Note: the PDK is modified. The flow below ran on ASAP7 with modified .lib files, in which the cells' delays, pin capacitances and power were randomly rescaled. The results are therefore not those of the original ASAP7. The other PDK files (.lef, .gds, wire RC) are unchanged.

[config.mk]
export PLATFORM = asap7
export DESIGN_NAME = spi_apb_slave_if
export DESIGN_NICKNAME = d
export VERILOG_FILES = /design/src/rtl/spi_apb_slave_if.sv
export SDC_FILE = /design/constraint.sdc
export NUM_CORES = 1
export LEC_CHECK = 0
export ABC_AREA = 1
export BC_NLDM_LIB_FILES = /design/modified/asap7sc7p5t_AO_RVT_FF_nldm_211120.lib /design/modified/asap7sc7p5t_INVBUF_RVT_FF_nldm_220122.lib /design/modified/asap7sc7p5t_OA_RVT_FF_nldm_211120.lib /design/modified/asap7sc7p5t_SIMPLE_RVT_FF_nldm_211120.lib /design/modified/asap7sc7p5t_SEQ_RVT_FF_nldm_220123.lib
export BUFFER_PORTS_ARGS = -buffer_cell BUFx3_ASAP7_75t_R
export CORE_AREA = 1.5 1.5 9.7 9.9
export CORNER = BC
export DETAILED_ROUTE_END_ITERATION = 16
export DIE_AREA = 0 0 11.2 11.4
export GPL_ROUTABILITY_DRIVEN = 0
export MAX_ROUTING_LAYER = M5
export PLACE_DENSITY_LB_ADDON = 0.12
export SETUP_SLACK_MARGIN = 2.0
export SLEW_MARGIN = 20
export SYNTH_ARGS = -nofsm -noshare
export SYNTH_HDL_FRONTEND = slang
export SYNTH_SLANG_ARGS = --single-unit
[constraint.sdc]
# times in ps, capacitances in fF
create_clock -name PCLK -period 140 [get_ports PCLK]
set_clock_uncertainty 20 [all_clocks]
set_input_delay 7 -clock PCLK [delete_from_list [all_inputs] [get_ports PCLK]]
set_output_delay 7 -clock PCLK [all_outputs]
set_load 5 [all_outputs]
[src/rtl/spi_apb_slave_if.sv]
// APB3 register front-end for the SPI master: control/baud/status/data registers, TX hand-off,
// RX capture and interrupt. Optional macro SPI_PSLVERR_EN enables PSLVERR on bad accesses.
module spi_apb_slave_if #(
   parameter logic [7:0] CR1_RST = 8'h04,
   parameter logic [7:0] BR_RST  = 8'h00
) (
   input  logic       PCLK,
   input  logic       PRESETn,
   input  logic [2:0] PADDR,
   input  logic       PWRITE,
   input  logic       PSEL,
   input  logic       PENABLE,
   input  logic [7:0] PWDATA,
   output logic [7:0] PRDATA,
   output logic       PREADY,
   output logic       PSLVERR,
   input  logic [7:0] miso_data,
   input  logic       receive_data,
   input  logic       ss,
   input  logic       tip,
   output logic [7:0] mosi_data,
   output logic       send_data,
   output logic       mstr,
   output logic       cpol,
   output logic       cpha,
   output logic       lsbfe,
   output logic       spiswai,
   output logic [2:0] sppr,
   output logic [2:0] spr,
   output logic [1:0] spi_mode,
   output logic       spi_interrupt_request
);

   typedef enum logic [1:0] {StIdle, StSetup, StEnable} apb_state_e;
   typedef enum logic [1:0] {ModeRun = 2'b00, ModeWait = 2'b01, ModeStop = 2'b10} mode_e;

   localparam logic [2:0] AddrCr1 = 3'd0;
   localparam logic [2:0] AddrCr2 = 3'd1;
   localparam logic [2:0] AddrBr  = 3'd2;
   localparam logic [2:0] AddrSr  = 3'd3;
   localparam logic [2:0] AddrDr  = 3'd5;

   apb_state_e apb_state_q, apb_state_d;
   mode_e      mode_q, mode_d;
   logic [7:0] cr1_q, cr1_d, cr2_q, cr2_d, br_q, br_d, dr_q, dr_d, mosi_q, mosi_d;
   logic       spif_q, spif_d, sptef_q, sptef_d, pending_q, pending_d, send_q, send_d;
   logic       spe, modf, wr_en, rd_en, launch, bad_access;
   logic [7:0] sr, rd_mux;

   assign spe  = cr1_q[6];
   assign modf = cr1_q[4] & cr2_q[4] & ~cr1_q[1] & ~ss;
   assign sr   = {spif_q, 1'b0, sptef_q, modf, 4'b0000};

   // Strobes are qualified by live PSEL/PENABLE so the trailing ENABLE cycle never re-fires.
   assign wr_en  = (apb_state_q == StEnable) & PSEL & PENABLE & PWRITE;
   assign rd_en  = (apb_state_q == StEnable) & PSEL & PENABLE & ~PWRITE;
   assign launch = pending_q & spe & ~tip & (mode_q != ModeStop);

`ifdef SPI_PSLVERR_EN
   assign bad_access = (PADDR == 3'd4) | (PADDR == 3'd6) | (PADDR == 3'd7) |
                       (PWRITE & (PADDR == AddrSr));
`else
   assign bad_access = 1'b0;
`endif

   always_ff @(posedge PCLK or negedge PRESETn) begin
      if (!PRESETn) apb_state_q <= StIdle;
      else          apb_state_q <= apb_state_d;
   end

   always_comb begin
      apb_state_d = apb_state_q;
      unique case (apb_state_q)
         StIdle:   if (PSEL && !PENABLE) apb_state_d = StSetup;
         StSetup:  if (!PSEL) apb_state_d = StIdle;
                   else if (PENABLE) apb_state_d = StEnable;
         StEnable: if (!PSEL) apb_state_d = StIdle;
                   else if (!PENABLE) apb_state_d = StSetup;
         default:  apb_state_d = StIdle;
      endcase
   end

   always_comb begin
      unique case (PADDR)
         AddrCr1: rd_mux = cr1_q;
         AddrCr2: rd_mux = cr2_q;
         AddrBr:  rd_mux = br_q;
         AddrSr:  rd_mux = sr;
         AddrDr:  rd_mux = dr_q;
         default: rd_mux = 8'h00;
      endcase
      PREADY  = (apb_state_q == StEnable);
      PRDATA  = (PREADY && !PWRITE) ? rd_mux : 8'h00;
      PSLVERR = PREADY & bad_access;
   end

   always_ff @(posedge PCLK or negedge PRESETn) begin
      if (!PRESETn) mode_q <= ModeRun;
      else          mode_q <= mode_d;
   end

   always_comb begin
      mode_d = mode_q;
      unique case (mode_q)
         ModeRun:  if (!spe) mode_d = ModeWait;
         ModeWait: if (spe) mode_d = ModeRun;
                   else if (cr2_q[1]) mode_d = ModeStop;
         ModeStop: if (spe) mode_d = ModeRun;
                   else if (!cr2_q[1]) mode_d = ModeWait;
         default:  mode_d = ModeRun;
      endcase
   end

   always_ff @(posedge PCLK or negedge PRESETn) begin
      if (!PRESETn) begin
         cr1_q     <= CR1_RST;
         cr2_q     <= 8'h00;
         br_q      <= BR_RST;
         dr_q      <= 8'h00;
         spif_q    <= 1'b0;
         sptef_q   <= 1'b1;
         pending_q <= 1'b0;
         mosi_q    <= 8'h00;
         send_q    <= 1'b0;
      end else begin
         cr1_q     <= cr1_d;
         cr2_q     <= cr2_d;
         br_q      <= br_d;
         dr_q      <= dr_d;
         spif_q    <= spif_d;
         sptef_q   <= sptef_d;
         pending_q <= pending_d;
         mosi_q    <= mosi_d;
         send_q    <= send_d;
      end
   end

   // Later assignments take priority: RX beats a DR read-clear, an APB DR write beats RX.
   always_comb begin
      cr1_d     = cr1_q;
      cr2_d     = cr2_q;
      br_d      = br_q;
      dr_d      = dr_q;
      spif_d    = spif_q;
      sptef_d   = sptef_q;
      pending_d = pending_q;
      mosi_d    = mosi_q;
      send_d    = launch;
      if (launch) begin
         mosi_d    = dr_q;
         pending_d = 1'b0;
         sptef_d   = 1'b1;
      end
      if (rd_en && PADDR == AddrDr) spif_d = 1'b0;
      if (receive_data) begin
         dr_d   = miso_data;
         spif_d = 1'b1;
      end
      if (wr_en) begin
         unique case (PADDR)
            AddrCr1: cr1_d = PWDATA;
            AddrCr2: cr2_d = PWDATA & 8'h1B;
            AddrBr:  br_d  = PWDATA & 8'h77;
            AddrDr: begin
               dr_d      = PWDATA;
               sptef_d   = 1'b0;
               pending_d = 1'b1;
            end
            default: ;
         endcase
      end
   end

   assign mosi_data = mosi_q;
   assign send_data = send_q;
   assign mstr      = cr1_q[4];
   assign cpol      = cr1_q[3];
   assign cpha      = cr1_q[2];
   assign lsbfe     = cr1_q[0];
   assign spiswai   = cr2_q[1];
   assign sppr      = br_q[6:4];
   assign spr       = br_q[2:0];
   assign spi_mode  = mode_q;
   assign spi_interrupt_request = (cr1_q[7] & (spif_q | modf)) | (cr1_q[5] & sptef_q);

endmodule

[asap7_excerpts/config.mk]
# From asap7/config.mk (excerpt)
# The design's config.mk overrides what is set with ?=.
export DONT_USE_CELLS          = *x1p*_ASAP7* *xp*_ASAP7*
export DONT_USE_CELLS          += SDF* ICG*
export IO_PLACER_H             ?= M4
export IO_PLACER_V             ?= M5
export PLACE_DENSITY ?= 0.60
export MIN_ROUTING_LAYER       ?= M2
export MIN_CLK_ROUTING_LAYER   ?= M4
export MAX_ROUTING_LAYER       ?= M7
[asap7_excerpts/tech.lef]
# From asap7/lef/asap7_tech_1x_201209.lef (excerpt)
LAYER M2
  TYPE ROUTING ;
  DIRECTION HORIZONTAL ;
  WIDTH 0.018 ;
  PITCH 0.045 0.036 ;
END M2
LAYER M3
  TYPE ROUTING ;
  DIRECTION VERTICAL ;
  PITCH 0.036 ;
  WIDTH 0.018 ;
END M3
LAYER M4
  TYPE ROUTING ;
  DIRECTION HORIZONTAL ;
  PITCH 0.048 ;
  WIDTH 0.024 ;
END M4
LAYER M5
  TYPE ROUTING ;
  DIRECTION VERTICAL ;
  PITCH 0.048 ;
  WIDTH 0.024 ;
END M5
LAYER M6
  TYPE ROUTING ;
  DIRECTION HORIZONTAL ;
  PITCH 0.064 ;
  WIDTH 0.032 ;
END M6
LAYER M7
  TYPE ROUTING ;
  DIRECTION VERTICAL ;
  PITCH 0.064 ;
  WIDTH 0.032 ;
  TYPE ROUTING ;
  DIRECTION VERTICAL ;
END M7
# From asap7/lef/asap7sc7p5t_28_R_1x_220121a.lef (excerpt)
SITE asap7sc7p5t
  CLASS CORE ;
  SIZE 0.054 BY 0.270 ;
END asap7sc7p5t
[asap7_excerpts/setRC.tcl]
# From asap7/setRC.tcl (excerpt)
# kohm/um and fF/um, for estimates until the routed wires are extracted.
set_layer_rc -layer M2 -resistance 4.62311E-02 -capacitance 1.84542E-01
set_layer_rc -layer M3 -resistance 3.63251E-02 -capacitance 1.53955E-01
set_layer_rc -layer M4 -resistance 2.03083E-02 -capacitance 1.89434E-01
set_layer_rc -layer M5 -resistance 1.93005E-02 -capacitance 1.71593E-01
set_layer_rc -layer M6 -resistance 1.18619E-02 -capacitance 1.76146E-01
set_layer_rc -layer M7 -resistance 1.25311E-02 -capacitance 1.47030E-01
set_wire_rc -signal -resistance 3.23151E-02 -capacitance 1.73323E-01
set_wire_rc -clock -resistance 5.13971E-02 -capacitance 1.44549E-01
[asap7_excerpts/modified/cells.lib]
/* Modified .lib (not the original ASAP7 values) */
/* An excerpt, not the whole library; the values are the modified ones that the flow read. It holds,
   for a selection of cell families, the type with the most instances after synthesis of run 1. Some
   cells of the worst setup path after layout of run 1 are included. Some of that path's arcs have
   their delay table, with only the index points near the path's slews and loads. Where several
   tables fit an arc's edges, the slowest sets its delay; tables that set no delay on this path are
   left out. Further tables are examples, with their first few index points only. All files have the
   units and conditions of the first. Other cells, attributes and tables are omitted. */
/* /design/modified/asap7sc7p5t_AO_RVT_FF_nldm_211120.lib (modified) */
library (asap7sc7p5t_AO_RVT_FF_nldm_211120) {
  delay_model : table_lookup;
  capacitive_load_unit (1,ff);
  leakage_power_unit : "1pW";
  time_unit : "1ps";
  voltage_unit : "1V";
  input_threshold_pct_fall : 50;
  input_threshold_pct_rise : 50;
  nom_voltage : 0.77;
  output_threshold_pct_fall : 50;
  output_threshold_pct_rise : 50;
  slew_lower_threshold_pct_fall : 10;
  slew_lower_threshold_pct_rise : 10;
  slew_upper_threshold_pct_fall : 90;
  slew_upper_threshold_pct_rise : 90;
  lu_table_template (delay_template_7x7_x1) {
    variable_1 : input_net_transition;
    variable_2 : total_output_net_capacitance;
  }
  power_lut_template (power_template_7x7_x1) {
    variable_1 : input_transition_time;
    variable_2 : total_output_net_capacitance;
  }
  cell (AOI21x1_ASAP7_75t_R) {
    area : 0.11664;
    leakage_power () {
      value : 53.3231;
    }
    pin (Y) {
      direction : output;
      function : "(!A1 * !B) + (!A2 * !B)";
      timing () {
        related_pin : "B";
        timing_sense : negative_unate;
        timing_type : combinational;
        when : "(A1 * !A2)";
        cell_rise (delay_template_7x7_x1) {
          index_1 ("5, 10, 20");
          index_2 ("0.72, 1.44");
          values ( \
            "4.24158, 5.30336", \
            "5.06497, 6.13906", \
            "6.40881, 7.75863" \
          );
        }
      }
      internal_power () {
        related_pin : "B";
        when : "(!A1 * !A2)";
        rise_power (power_template_7x7_x1) {
          index_1 ("5, 10, 20");
          index_2 ("0.36, 0.72, 1.44");
          values ( \
            "0.344288, 0.349357, 0.354625", \
            "0.338494, 0.341306, 0.346267", \
            "0.342994, 0.344, 0.345805" \
          );
        }
      }
    }
    pin (A1) {
      direction : input;
      capacitance : 1.1778;
    }
    pin (A2) {
      direction : input;
      capacitance : 1.03528;
    }
    pin (B) {
      direction : input;
      capacitance : 1.17954;
    }
  }
}
/* /design/modified/asap7sc7p5t_INVBUF_RVT_FF_nldm_220122.lib (modified) */
library (asap7sc7p5t_INVBUF_RVT_FF_nldm_211120) {
  lu_table_template (delay_template_7x7_x1) {
    variable_1 : input_net_transition;
    variable_2 : total_output_net_capacitance;
  }
  cell (BUFx2_ASAP7_75t_R) {
    area : 0.0729;
    leakage_power () {
      value : 84.3692;
    }
    pin (Y) {
      direction : output;
      function : "A";
    }
    pin (A) {
      direction : input;
      capacitance : 0.675139;
    }
  }
  cell (BUFx3_ASAP7_75t_R) {
    area : 0.08748;
    pin (Y) {
      direction : output;
      function : "A";
      timing () {
        related_pin : "A";
        timing_sense : positive_unate;
        timing_type : combinational;
        cell_rise (delay_template_7x7_x1) {
          index_1 ("5, 10");
          index_2 ("1.44, 2.88, 5.76");
          values ( \
            "7.65541, 8.75866, 10.6712", \
            "8.66435, 9.75322, 11.6585" \
          );
        }
      }
    }
    pin (A) {
      direction : input;
      capacitance : 0.81141;
    }
  }
  cell (BUFx6f_ASAP7_75t_R) {
    area : 0.1458;
    pin (Y) {
      direction : output;
      function : "A";
      timing () {
        related_pin : "A";
        timing_sense : positive_unate;
        timing_type : combinational;
        cell_fall (delay_template_7x7_x1) {
          index_1 ("5, 10");
          index_2 ("5.76, 11.52, 23.04");
          values ( \
            "8.77338, 10.5822, 13.7911", \
            "9.88951, 11.7117, 14.9141" \
          );
        }
      }
    }
    pin (A) {
      direction : input;
      capacitance : 1.5598;
    }
  }
  cell (INVx1_ASAP7_75t_R) {
    area : 0.04374;
    leakage_power () {
      value : 30.6592;
    }
    pin (Y) {
      direction : output;
      function : "!A";
      timing () {
        related_pin : "A";
        timing_sense : negative_unate;
        timing_type : combinational;
        cell_fall (delay_template_7x7_x1) {
          index_1 ("5, 10, 20");
          index_2 ("1.44, 2.88, 5.76");
          values ( \
            "4.97546, 7.58889, 12.7914", \
            "6.19063, 8.86837, 14.0202", \
            "7.92496, 11.1999, 16.5744" \
          );
        }
      }
    }
    pin (A) {
      direction : input;
      capacitance : 0.731576;
    }
  }
}
/* /design/modified/asap7sc7p5t_OA_RVT_FF_nldm_211120.lib (modified) */
library (asap7sc7p5t_OA_RVT_FF_nldm_211120) {
  lu_table_template (delay_template_7x7_x1) {
    variable_1 : input_net_transition;
    variable_2 : total_output_net_capacitance;
  }
  cell (OAI21x1_ASAP7_75t_R) {
    area : 0.11664;
    leakage_power () {
      value : 83.3329;
    }
    pin (Y) {
      direction : output;
      function : "(!A1 * !A2) + (!B)";
      timing () {
        related_pin : "A1";
        timing_sense : negative_unate;
        timing_type : combinational;
        cell_rise (delay_template_7x7_x1) {
          index_1 ("5, 10");
          index_2 ("0.72, 1.44");
          values ( \
            "7.54786, 9.44464", \
            "9.03822, 10.9052" \
          );
        }
      }
    }
    pin (A1) {
      direction : input;
      capacitance : 1.04094;
    }
    pin (A2) {
      direction : input;
      capacitance : 0.906293;
    }
    pin (B) {
      direction : input;
      capacitance : 1.15827;
    }
  }
}
/* /design/modified/asap7sc7p5t_SIMPLE_RVT_FF_nldm_211120.lib (modified) */
library (asap7sc7p5t_SIMPLE_RVT_FF_nldm_250407) {
  lu_table_template (delay_template_7x7) {
    variable_1 : input_net_transition;
    variable_2 : total_output_net_capacitance;
  }
  power_lut_template (power_template_7x7) {
    variable_1 : input_transition_time;
    variable_2 : total_output_net_capacitance;
  }
  cell (AND2x2_ASAP7_75t_R) {
    area : 0.08748;
    cell_leakage_power : 92.3034;
    leakage_power () {
      value : 92.3034;
    }
    pin (Y) {
      direction : output;
      function : "(A * B)";
    }
    pin (A) {
      direction : input;
      capacitance : 0.571182;
    }
    pin (B) {
      direction : input;
      capacitance : 0.582781;
    }
  }
  cell (AND3x1_ASAP7_75t_R) {
    area : 0.08748;
    pin (Y) {
      direction : output;
      function : "(A * B * C)";
      timing () {
        related_pin : "B";
        timing_sense : positive_unate;
        timing_type : combinational;
        cell_rise (delay_template_7x7) {
          index_1 ("5, 10");
          index_2 ("1.44, 2.88, 5.76");
          values ( \
            "14.9203, 18.3459, 24.5052", \
            "15.643, 19.0721, 25.2337" \
          );
        }
      }
    }
    pin (A) {
      direction : input;
      capacitance : 0.659855;
    }
    pin (B) {
      direction : input;
      capacitance : 0.618571;
    }
    pin (C) {
      direction : input;
      capacitance : 0.651871;
    }
  }
  cell (NAND2x1_ASAP7_75t_R) {
    area : 0.08748;
    cell_leakage_power : 56.9578;
    leakage_power () {
      value : 56.9578;
    }
    pin (Y) {
      direction : output;
      function : "(!A) + (!B)";
      timing () {
        related_pin : "A";
        timing_sense : negative_unate;
        timing_type : combinational;
        cell_rise (delay_template_7x7) {
          index_1 ("5, 10");
          index_2 ("0.72, 1.44");
          values ( \
            "6.4366, 8.09848", \
            "7.797, 9.46881" \
          );
        }
      }
      internal_power () {
        related_pin : "B";
        rise_power (power_template_7x7) {
          index_1 ("5, 10, 20");
          index_2 ("0.72, 1.44, 2.88");
          values ( \
            "0.292661, 0.319973, 0.344963", \
            "0.266924, 0.29062, 0.318182", \
            "0.257825, 0.272001, 0.291019" \
          );
        }
      }
    }
    pin (A) {
      direction : input;
      capacitance : 1.02503;
    }
    pin (B) {
      direction : input;
      capacitance : 1.02652;
    }
  }
  cell (NOR2x1_ASAP7_75t_R) {
    area : 0.08748;
    cell_leakage_power : 38.992;
    leakage_power () {
      value : 38.992;
    }
    pin (Y) {
      direction : output;
      function : "(!A * !B)";
      timing () {
        related_pin : "A";
        timing_sense : negative_unate;
        timing_type : combinational;
        cell_rise (delay_template_7x7) {
          index_1 ("5, 10, 20");
          index_2 ("0.72, 1.44");
          values ( \
            "5.49154, 7.02048", \
            "6.47794, 8.05568", \
            "7.74874, 9.62984" \
          );
        }
      }
    }
    pin (A) {
      direction : input;
      capacitance : 1.1766;
    }
    pin (B) {
      direction : input;
      capacitance : 1.19253;
    }
  }
  cell (TIEHIx1_ASAP7_75t_R) {
    area : 0.04374;
    cell_leakage_power : 0.639986;
    leakage_power () {
      value : 0.639986;
    }
    pin (H) {
      direction : output;
      function : "1";
    }
  }
}
/* /design/modified/asap7sc7p5t_SEQ_RVT_FF_nldm_220123.lib (modified) */
library (asap7sc7p5t_SEQ_RVT_FF_nldm_220123) {
  lu_table_template (delay_template_7x7) {
    variable_1 : input_net_transition;
    variable_2 : total_output_net_capacitance;
  }
  power_lut_template (passive_power_template_7x1) {
    variable_1 : input_transition_time;
  }
  cell (DFFASRHQNx1_ASAP7_75t_R) {
    area : 0.37908;
    leakage_power () {
      value : 152.537;
    }
    pin (QN) {
      direction : output;
      function : "IQN";
      timing () {
        related_pin : "CLK";
        timing_sense : non_unate;
        timing_type : rising_edge;
        cell_fall (delay_template_7x7) {
          index_1 ("20, 40, 80");
          index_2 ("0.72, 1.44, 2.88");
          values ( \
            "29.0083, 31.7895, 36.2804", \
            "31.9549, 34.7337, 39.2181", \
            "35.8691, 38.6445, 43.1314" \
          );
        }
      }
    }
    pin (CLK) {
      direction : input;
      capacitance : 0.573593;
      internal_power () {
        when : "(!D * !RESETN * !SETN * !QN)";
        rise_power (passive_power_template_7x1) {
          index_1 ("5, 10, 20");
          values ( \
            "0.291015, 0.286804, 0.282726" \
          );
        }
      }
    }
    pin (D) {
      direction : input;
      capacitance : 0.710709;
    }
    pin (RESETN) {
      direction : input;
      capacitance : 0.915316;
    }
    pin (SETN) {
      direction : input;
      capacitance : 1.32748;
    }
    ff (IQN,IQNN) {
      clear : "!SETN";
      clocked_on : "CLK";
      next_state : "!D";
      preset : "!RESETN";
    }
  }
}
(results with the modified .lib)
The excerpt's cells in the synthesized netlist of run 1
{ "synth_cells_by_type": {"columns": ["cell_type", "count", "total_area_um2"], "rows": [
  ["AOI21x1", 62, 7.232],
  ["INVx1", 57, 2.493],
  ["DFFASRHQNx1", 42, 15.921],
  ["NAND2x1", 33, 2.887],
  ["NOR2x1", 11, 0.962],
  ["AND2x2", 6, 0.525],
  ["AND3x1", 5, 0.437],
  ["BUFx2", 5, 0.364],
  ["BUFx3", 3, 0.262],
  ["OAI21x1", 2, 0.233],
  ["TIEHIx1", 1, 0.044],
  ["other types (16)", 42, 5.220],
  ["total", 269, 36.581]
]} }

Worst setup path after layout of run 1, arc by arc
With extracted wires. A load is pins plus wire; the timer also models wire resistance, so a delay can differ from the table's value at that load.
{ "layout_path_start": {"path_type": "reg2out", "launch_clk_at_ps": 27.6} }
{ "layout_path_arcs": {"columns": ["cell_type", "arc", "edges", "wire_delay_in_ps", "input_slew_ps", "output_load_fF", "arc_delay_ps", "out_arrival_ps"], "rows": [
  ["DFFASRHQNx1", "CLK->QN", "rise->fall", 0.0, 21.0, 2.08, 33.9, 61.4],
  ["INVx2", "A->Y", "fall->rise", 0.2, 16.5, 1.77, 6.3, 67.9],
  ["AND3x1", "B->Y", "rise->rise", 0.1, 7.7, 1.70, 15.9, 84.0],
  ["INVx1", "A->Y", "rise->fall", 0.0, 11.5, 1.66, 6.8, 90.8],
  ["BUFx6f", "A->Y", "fall->fall", 0.1, 8.8, 12.37, 11.0, 101.9],
  ["AOI21x1", "B->Y", "fall->rise", 1.9, 11.4, 0.98, 5.6, 109.5],
  ["BUFx3", "A->Y", "rise->rise", 0.1, 6.8, 5.21, 10.4, 120.0]
]} }
{ "layout_path_end": {"arrival_ps": 120.6, "required_time_ps": 113.0, "path_slack_ps": -7.6} }

(results with the modified .lib)
==> results of run 1 <==
-- flip-flops by register name, indices dropped and copies added (netlist names) --
register,count
send_data,1
mosi_data,8
apb_state_q,2
br_q,6
dr_q,8
spif_q,1
cr2_q,4
pending_q,1
sptef_q,1
cr1_q,8
spi_mode,2
-- cells by family (layout without fill, tap and decap cells) --
| group | Yosys count | count (layout) |
|---|---|---|
| DFF | 42 | 42 |
| AOI/OAI and AO/OA | 89 | 89 |
| and+or+nand+nor | 64 | 64 |
| other | 2 | 43 |
| buffers and inverters | 72 | 247 |
-- area by class of cell --
type / count / area (um^2) / share of cell area
repair buffers: 178 / 14.5 / 0.266
well taps: 60 / 1.75 / 0.0320
flip-flops and latches: 42 / 15.9 / 0.292
inverters: 61 / 2.80 / 0.0513
tie cells: 43 / 1.88 / 0.0344
multi-input cells: 153 / 16.9 / 0.309
clock buffers: 8 / 0.846 / 0.0155
-- metrics by stage --
step / hold slack (ps) / std cells / power, uW / setup TNS, ps
global placement: -4.88 / 423 / 491 / 0
floorplan: -31.3 / 310 / 425 / 0
CTS: 0.570 / 538 / 892 / -40.2
finish: 1.85 / 545 / 904 / -65.4
detailed placement: -5.47 / 423 / 493 / 0
global route: 1.97 / 545 / 927 / -117
-- per-layer routing --
layer | GRT usage | vias up | part of all wire
M7 | - | - | 0
M5 | 0.0224 | 0 | 0.035
M3 | 0.205 | 253 | 0.56
M2 | 0.181 | 1773 | 0.30
M4 | 0.0265 | 43 | 0.098
M6 | - | 0 | 0
M1 | - | 1229 | -
-- what timing repair did --
item | in CTS | in global routing
pin swaps | 1 | 5
setup buffers | 6 | 7
endpoints found under the hold margin | 81 | 1
hold buffers | 101 | 1
endpoints found under the setup margin | 9 | 20
gates resized for setup | 4 | 7
-- worst max-delay path, stage by stage, from the launching register on --
cell and delay [ps]:
DFFASRHQNx1 34, INVx2 6, AND3x1 16, INVx1 7, BUFx6f 11, AOI21x1 6
BUFx3 10
-- where the power goes --
| part | switching (uW) | internal, uW |
|---|---|---|
| logic | 152 | 135 |
| clock network | 165 | 165 |
| registers | 14.7 | 271 |
-- cell usage in the layout (no fill, tap or decap), types with 3 or more instances in the layout --
| cell type | count |
|---|---|
| AND2x2 | 5 |
| AND2x4 | 3 |
| AND3x1 | 5 |
| AO21x1 | 10 |
| AOI21x1 | 62 |
| AOI22x1 | 11 |
| BUFx2 | 108 |
| BUFx3 | 70 |
| BUFx6f | 4 |
| DFFASRHQNx1 | 42 |
| INVx1 | 55 |
| INVx2 | 4 |
| NAND2x1 | 33 |
| NOR2x1 | 11 |
| TIEHIx1 | 42 |
-- path summary, 6_finish.rpt --
path / slack, ps / depth (start not counted) / endpoint
max: -8 / 6 / PRDATA[6]
min: 2 / 9 / dr_q[1]$_DFF_PN0_
max reg2reg: -3 / 9 / dr_q[3]$_DFF_PN0_
min reg2reg: 9 / 1 / sptef_q$_DFF_PN1_
max in group asynchronous: 46 / 7 / spi_mode[1]$_DFFE_PN0P_
min in group asynchronous: 4 / 6 / apb_state_q[1]$_DFFE_PN0P_
==> metrics.txt, run 1 <==
min-delay src=miso_data[1]; max_cap viols=0; layout cell share with drive strength beyond 1=0.429; clock insertion delay at the later pin of the skew report=28 ps; final instance area=54.6 um^2; FILL cells=261; register bit total from synthesis=42; Peak Freq=6770 MHz; Sink Count=42; Starting Density=0.554; RSZ-0062 raised after global routing=true; Setup crit start kind=flop; final setup vio count=16; P_leak=0.0261 uW; area share of the largest cell type after synthesis=0.435; total iterations of the first detailed-routing run=2; Placed Area=44.8 um^2; DRT M2 WL=298 um; routed wire length=980 um; die area=128 um^2; Max rail drop VDD=0.00634 V; crit share post-route=1.05; pwr dens=16600 nW/um^2; first-pass GRT wire length=1500 um; simple-gate share of the synthesized area=0.175; number of buffers added on ports=58; grt total ovfl=0; xor and xnor area share after synthesis=0; Slew @ Worst Pin=102 ps; die width=11.2 um; status=finished, violations left; M3 wire len=550 um; Crit. End Element=primary output; largest net degree at the start of global routing=35; Max transition margin=0.683; detailed placement HPWL=594 um; die height=11.4 um; Max FO, Critical Path=8; total CTS buffers=5; Setup WS pre-CTS=6.18 ps; minimum clock period=148 ps; vias in the first global route=3096; synthesized area=36.6 um^2; CP arrival=121 ps; main combinational cell family by area after synthesis=compound AO/OA/AOI/OAI gates; boundary pin count=60; cell count after synthesis=269; ANT nets after route=0; WP data required=113 ps; DR vias=3298; Synth Flop Type=DFFASRHQNx1; final cell utilization of the core=0.827; final max-slew violation count=0; Netlist cell types=27; H-tree Lvls=2; Crit. Startpoint=apb_state_q[1]$_DFFE_PN0P_; routed len/inst=1.80 um; min-delay worst type=primary input to flop; syn_area_per_cell=0.136 um^2; TritonCTS clock tree=done; ranking of synthesized cells by area=DFFASRHQNx1 44%, AOI21x1 20%, NAND2x1 7.9%, INVx1 6.8%, AOI22x1 4.4%; DRT iter0 DRCs=43; Post-synth ARST share=1.00; Total Nets Final=511; worst r2r src=apb_state_q[1]$_DFFE_PN0P_; wire length on M4=96 um; Final Hold Fails=0; critical path class=flop to primary output; clock-pin slew on the worst setup and hold paths=21 ps; Ant. Diodes=0; most frequent cell after synthesis=AOI21x1; failing checks=negative setup slack; Compound-Gate Fraction of Synth Area=0.285; DRC Markers=0; All-Layer GR Usage=0.118; CTS max path bufs=2; Row Count=30; setup ws final=-7.61 ps; top post-synthesis cells by count=62 x AOI21x1, 57 x INVx1, 42 x DFFASRHQNx1, 33 x NAND2x1; CTS Root Cell=BUFx2; YS warnings=1; vias per std cell=6.05; sequential share of the synthesized area=0.435; Synth area leader=DFFASRHQNx1; Core Area=66.0 um^2; synthesis-to-layout area growth=49.3%; adder-cell area share of the yosys netlist=0
(Power assumes the default switching activity.)
==> run 2: changes to the inputs <==
Settings changed: ABC_AREA 1 to unset, CORE_AREA 1.5 1.5 9.7 9.9 to 1.5 1.5 9.4 9.6, DIE_AREA 0 0 11.2 11.4 to 0 0 10.9 11.1.
(results with the modified .lib)
==> run 2 against run 1 <==
  * The run ends with negative hold slack, negative setup slack unresolved
  * Register-to-register slack about the same
  * Sequential power increased by 38%
  * Final area decreased by 8.0%
  * Non-clock buffer count decreased by 15
  * Via count decreased by 5.6%
==> metrics.txt, run 2 <==
largest net degree at the start of global routing=34 (-2.9%); crit path cell chain=INVx1 > OR4x1 > OAI22x1 > OA21x2 > BUFx3; ranking of synthesized cells by area=DFFASRHQNx1 48%, OA21x2 10%, NAND2x1 6.0%, OR3x1 5.0%, INVx1 4.9%; Core Area=61.7 um^2 (-6.5%); Total Nets Final=467 (-8.6%); Placed Area=42.1 um^2 (-6.1%); Ant. Diodes=0 (unchanged); slowest stage delay, CP=33 ps (about the same); final instance area=50.3 um^2 (-8.0%); DRC Markers=0 (unchanged); most frequent cell after synthesis=DFFASRHQNx1; H-tree Lvls=2 (unchanged); DR vias=3112 (-5.6%); CTS max path bufs=2 (unchanged); FILL cells=294 (+13%); pwr dens=23300 nW/um^2 (+41%); synthesized area=33.3 um^2 (-9.0%); commonest non-fill, non-tap cells in the layout=87 x BUFx2, 78 x BUFx3, 42 x DFFASRHQNx1, 42 x TIEHIx1, 36 x INVx1; All-Layer GR Usage=0.118 (+0.000824); Min Hold Slack=-1.61 ps (-3.45 ps); slowest cell on the critical path=DFFASRHQNx1; synthesis-to-layout area growth=51.0%; die height=11.1 um (-2.6%); syn_area_per_cell=0.137 um^2 (+1.1%); Starting Density=0.539 (-0.0149); ANT nets after route=0 (unchanged); Max FO, Critical Path=2 (-6); die area=121 um^2 (-5.2%); Post-synth ARST share=1.00 (unchanged); WP data required=113 ps (about the same); total power draw=1170 uW (+30%); highest metal used=M5; final max-slew violation count=0 (unchanged); routed len/inst=1.80 um (about the same); sequential share of the synthesized area=0.479 (+0.0433); DRT iter0 DRCs=81 (+88%); die width=10.9 um (-2.7%); Max rail drop VDD=0.00666 V (+5.2%); crit share post-route=1.13 (+0.0744); RSZ-0062 raised after global routing=true; wire length on M4=95 um (-1.0%); Final Hold Fails=7 (+7); Peak Freq=6330 MHz (-6.6%); detailed placement HPWL=602 um (+1.3%); fin cells=499 (-8.4%); vias per std cell=6.24 (+3.1%); grt total ovfl=0 (unchanged); number of buffers added on ports=58 (unchanged); Sequential Area=15.9 um^2 (unchanged); routed wire length=898 um (-8.4%); TritonCTS clock tree=done; total iterations of the first detailed-routing run=2 (unchanged); clock insertion delay at the later pin of the skew report=27 ps (about the same); Inst Count DP=398 (-5.9%); final setup vio count=16 (unchanged); layout cell share with drive strength beyond 1=0.506 (+0.0768); Synth area leader=DFFASRHQNx1; min-delay worst type=primary input to async pin; first-pass GRT wire length=1430 um (-4.1%); clock-pin slew on the worst setup and hold paths=20 ps (about the same); CTS Root Cell=BUFx2; Netlist cell types=28 (+3.7%); worst r2r path cells=6 (-3); reg-to-reg slack, setup=-3 ps (about the same); reg2reg end=dr_q[6]$_DFF_PN0_; Slew @ Worst Pin=89.2 ps (-12.3 ps); CP arrival=131 ps (+10 ps); M3 wire len=453 um (-18%); worst r2r src=apb_state_q[1]$_DFFE_PN0P_; setup ws final=-18.0 ps (-10.4 ps); boundary pin count=60 (unchanged); P_leak=0.0253 uW (-2.8%); Setup WS pre-CTS=1.32 ps (-4.86 ps); Setup crit start kind=flop; failing checks=negative hold slack, negative setup slack; minimum clock period=158 ps (+10.4 ps); DRT M2 WL=309 um (+3.7%); top post-synthesis cells by count=42 x DFFASRHQNx1, 37 x INVx1, 33 x OA21x2, 23 x NAND2x1, 19 x OR3x1; commonest non-fill, non-tap cell in the layout=BUFx2; total CTS buffers=5 (unchanged); max_cap viols=0 (unchanged); Crit. End Element=primary output; Sink Count=42 (unchanged); Max transition margin=0.721 (+0.0384); cell count after synthesis=242 (-10%); Synth Flop Type=DFFASRHQNx1; area of the multi-input gates=15.0 um^2 (-11%); status=finished, violations left; critical path class=flop to primary output; register bit total from synthesis=42 (unchanged); area share of the largest cell type after synthesis=0.479 (+0.0433); vias in the first global route=2940 (-5.0%); YS warnings=1 (unchanged); Row Count=29 (-3.3%)
[run 2: stage by stage]
stage	setup TNS, ps	util
floorplan	-3.65	-
global placement	0	0.682
detailed placement	0	0.682
CTS	-52.5	0.806
global route	-118	0.814
finish	-74.8	0.814
[run 2: report_power, final]
part / switching (uW) / internal [uW] / total [uW]
sequential: 29.2 / 367 / 396
clock: 170 / 158 / 328
combinational: 210 / 239 / 449
[run 2: timing repair]
| action | in CTS | in global routing |
|---|---|---|
| endpoints found under the hold margin | 82 | 0 |
| pin swaps | 9 | 8 |
| gates resized for setup | 4 | 8 |
| hold buffers | 83 | 0 |
| cloned | 0 | 1 |
| setup buffers | 7 | 3 |
| endpoints found under the setup margin | 17 | 38 |
[run 2: area by class of cell]
class | count | share of cell area
Sequential cell | 42 | 0.317
Multi-Input combinational cell | 148 | 0.299
Timing Repair Buffer | 163 | 0.263
Tie cell | 43 | 0.0374
Tap cell | 58 | 0.0337
Inverter | 37 | 0.0325
Clock buffer | 7 | 0.0154
Clock inverter | 1 | 0.00174
[run 2: layer usage]
| layer | up-vias | track usage |
|---|---|---|
| M3 | 267 | 0.194 |
| M2 | 1644 | 0.196 |
| M4 | 36 | 0.0222 |
| M1 | 1165 | - |
| M6 | 0 | - |
| M5 | 0 | 0.0278 |
| M7 | - | - |
[run 2: kinds of logic (layout without fill, tap and decap cells)]
family                     count (synthesis)  after routing  share of synthesized area
DFF                                       42             42                      0.479
AOI/OAI and AO/OA                         71             71                      0.230
adders and majority gates                  1              1                    0.00394
xor gates and xnor gates                   1              1                    0.00482
and+or+nand+nor                           75             75                      0.200
other                                      2             43                    0.00263
buffers and inverters                     50            208                     0.0798
[run 2: worst max-delay path: cells and delay by family, from the launching register on]
kind	cells	cell delay, ps
flops	1	33
compound gates	2	30
simple gates	1	23
buf+inv	2	16
[run 2: worst max path at each step]
stage                                     from                    to  slack, ps  cells after the start
floorplan           apb_state_q[0]$_DFFE_PN0P_  cr1_q[6]$_DFFE_PN0P_         -2                      6
global placement                      PADDR[1]     dr_q[2]$_DFF_PN0_          2                      5
finish                    cr1_q[1]$_DFFE_PN0P_             PRDATA[4]        -18                      5
global route              cr1_q[1]$_DFFE_PN0P_             PRDATA[4]        -21                      5
detailed placement  apb_state_q[1]$_DFFE_PN0P_     dr_q[6]$_DFF_PN0_          1                      5
CTS                       cr1_q[1]$_DFFE_PN0P_             PRDATA[4]        -16                      5
==> run 3: changes to the inputs <==
Settings changed: BUFFER_PORTS_ARGS -buffer_cell BUFx3_ASAP7_75t_R to unset, CORE_AREA 1.5 1.5 9.4 9.6 to 1.5 1.5 8.9 9.1, DIE_AREA 0 0 10.9 11.1 to 0 0 10.4 10.6, DONT_BUFFER_PORTS set to 1.
(results with the modified .lib)
==> run 3 against run 2 <==
  * The run ends with negative setup slack unresolved
  * Utilization up 8.4 points
  * Clock power up 6%
  * Die area down 8.9%
  * Worst setup slack better by 6.0 ps
  * Flip-flop and latch count unchanged
  * Cell count down 5.6%
  * Critical path depth down 1
  * Power down 5.3%
  * Sequential power about the same
  * Global-route usage up 1.5 points
  * Maximum frequency up 3.9%
  * Clock-buffer cell count unchanged
  * Critical endpoint unchanged
  * Highest routed layer unchanged
==> metrics.txt, run 3 (synthesis gave the netlist of run 2 again) <==
status=finished, violations left; failing checks=negative setup slack; clock insertion delay at the later pin of the skew report=28 ps (about the same); synthesis-to-layout area growth=44.6%; total power draw=1110 uW (-5.3%); FILL cells=198 (-33%); largest net degree at the start of global routing=43 (+26%); Starting Density=0.621 (+0.0825); Total Nets Final=443 (-5.1%); DRT iter0 DRCs=134 (+65%); commonest non-fill, non-tap cells in the layout=111 x BUFx2, 42 x DFFASRHQNx1, 42 x TIEHIx1; Setup crit start kind=flop; CTS max path bufs=2 (unchanged); clock-pin slew on the worst setup and hold paths=21 ps (about the same); Row Count=27 (-6.9%); setup ws final=-12.1 ps (+5.95 ps); total iterations of the first detailed-routing run=4 (+2); die width=10.4 um (-4.6%); worst r2r src=apb_state_q[0]$_DFFE_PN0P_; grt total ovfl=0 (unchanged); CTS Root Cell=BUFx2; vias in the first global route=2827 (-3.8%); DR vias=3193 (+2.6%); Placed Area=36.9 um^2 (-12%); Hold Path End=dr_q[4]$_DFF_PN0_; RSZ-0062 raised after global routing=true; CP arrival=125 ps (-6 ps); WP data required=113 ps (about the same); final max-slew violation count=0 (unchanged); DRC Markers=0 (unchanged); max_cap viols=0 (unchanged); vias per std cell=6.78 (+8.7%); first-pass GRT wire length=1440 um (+0.42%); Final Hold Fails=0 (-7); layout cell share with drive strength beyond 1=0.492 (-0.0141); number of buffers added on ports=0 (-100%); Setup WS pre-CTS=-0.338 ps (-1.66 ps); min-delay src=miso_data[4]; critical path class=flop to primary output; Max transition margin=0.669 (-0.0523); commonest non-fill, non-tap cell in the layout=BUFx2; Crit. End Element=primary output; final setup vio count=23 (+7); Max rail drop VDD=0.00766 V (+15%); ANT nets after route=0 (unchanged); routed wire length=971 um (+8.1%); boundary pin count=60 (unchanged); TritonCTS clock tree=done; P_leak=0.0236 uW (-6.7%); pwr dens=23100 nW/um^2 (-1.1%); Core Area=53.5 um^2 (-13%); detailed placement HPWL=545 um (-9.4%); die height=10.6 um (-4.5%); reg2reg end=cr1_q[5]$_DFFE_PN0P_; minimum clock period=152 ps (-5.95 ps); crit share post-route=1.09 (-0.0425); H-tree Lvls=2 (unchanged); final instance area=48.1 um^2 (-4.3%); Max FO, Critical Path=2 (unchanged); Slew @ Worst Pin=106 ps (+16.7 ps); All-Layer GR Usage=0.133 (+0.0146); setup TNS=-78.8 ps (-3.99 ps); Inst Count DP=336 (-16%); fin cells=471 (-5.6%); reg-to-reg slack, setup=-5 ps (-2 ps); Ant. Diodes=0 (unchanged); worst r2r path cells=5 (-1); hold-critical path depth=6; routed len/inst=2.06 um (+15%); Sink Count=42 (unchanged); total CTS buffers=5 (unchanged); min-delay worst type=primary input to flop; Peak Freq=6580 MHz (+3.9%); die area=110 um^2 (-8.9%)
-- run 3: changes by cell type in the layout (fill, tap and decap cells not counted), moves of 2 or more --
cell	delta
NAND2x1	-4
BUFx3	-50
BUFx2	+24
INVx3	+2
NAND2x2	+4
-- run 3: critical path, stage by stage (launching register included) --
cell and delay [ps]:
DFFASRHQNx1 33, INVx1 5, OR4x1 22, OAI22x1 11
OA21x2 25
-- run 3: what timing repair did --
item | 4_1_cts | 5_1_grt
gates cloned | 0 | 2
setup buffers | 7 | 9
pin swaps | 7 | 3
endpoints found under the hold margin | 82 | 13
resized for setup | 8 | 13
setup endpoints to repair | 23 | 34
hold buffers | 102 | 10
-- run 3: metrics by stage --
stage / utilization / hold WS, ps
4_1_cts: 0.863 / -8.63
2_1_floorplan: - / -31.3
6_report: 0.898 / 0.127
5_1_grt: 0.898 / -0.00850
3_3_place_gp: 0.689 / -23.6
3_5_place_dp: 0.689 / -23.7
-- run 3: layer usage --
layer	wire, um	track usage	vias to the layer above
M3	481	0.220	347
M6	0	-	0
M2	283	0.204	1666
M4	139	0.0314	63
M1	-	-	1117
M7	0	-	-
M5	66	0.0403	0
-- run 3: final cells by class --
type	count	area, um^2	area share
sequential	42	15.9	0.331
multi-input combinational	148	15.3	0.318
timing repair buffer	139	10.9	0.226
tie	43	1.88	0.0391
inverter	37	1.66	0.0346
tap	54	1.57	0.0327
clock buffer	7	0.831	0.0173
clock inverter	1	0.0729	0.00152
-- run 3: worst max path at each step --
| stage | start | to | depth (start not counted) |
|---|---|---|---|
| floorplan | apb_state_q[0]$_DFFE_PN0P_ | cr1_q[6]$_DFFE_PN0P_ | 6 |
| global route | cr1_q[1]$_DFFE_PN0P_ | PRDATA[4] | 4 |
| global placement | apb_state_q[1]$_DFFE_PN0P_ | dr_q[2]$_DFF_PN0_ | 4 |
| finish | cr1_q[1]$_DFFE_PN0P_ | PRDATA[4] | 4 |
| detailed placement | apb_state_q[1]$_DFFE_PN0P_ | dr_q[2]$_DFF_PN0_ | 4 |
| CTS | cr1_q[1]$_DFFE_PN0P_ | PRDATA[4] | 4 |
-- run 3: report_power, final --
| group | total [uW] | internal, uW | switching, uW | leakage, uW |
|---|---|---|---|---|
| sequential | 396 | 367 | 29.0 | 0.00387 |
| combinational | 367 | 173 | 194 | 0.0191 |
| clock | 347 | 177 | 170 | 0.000700 |
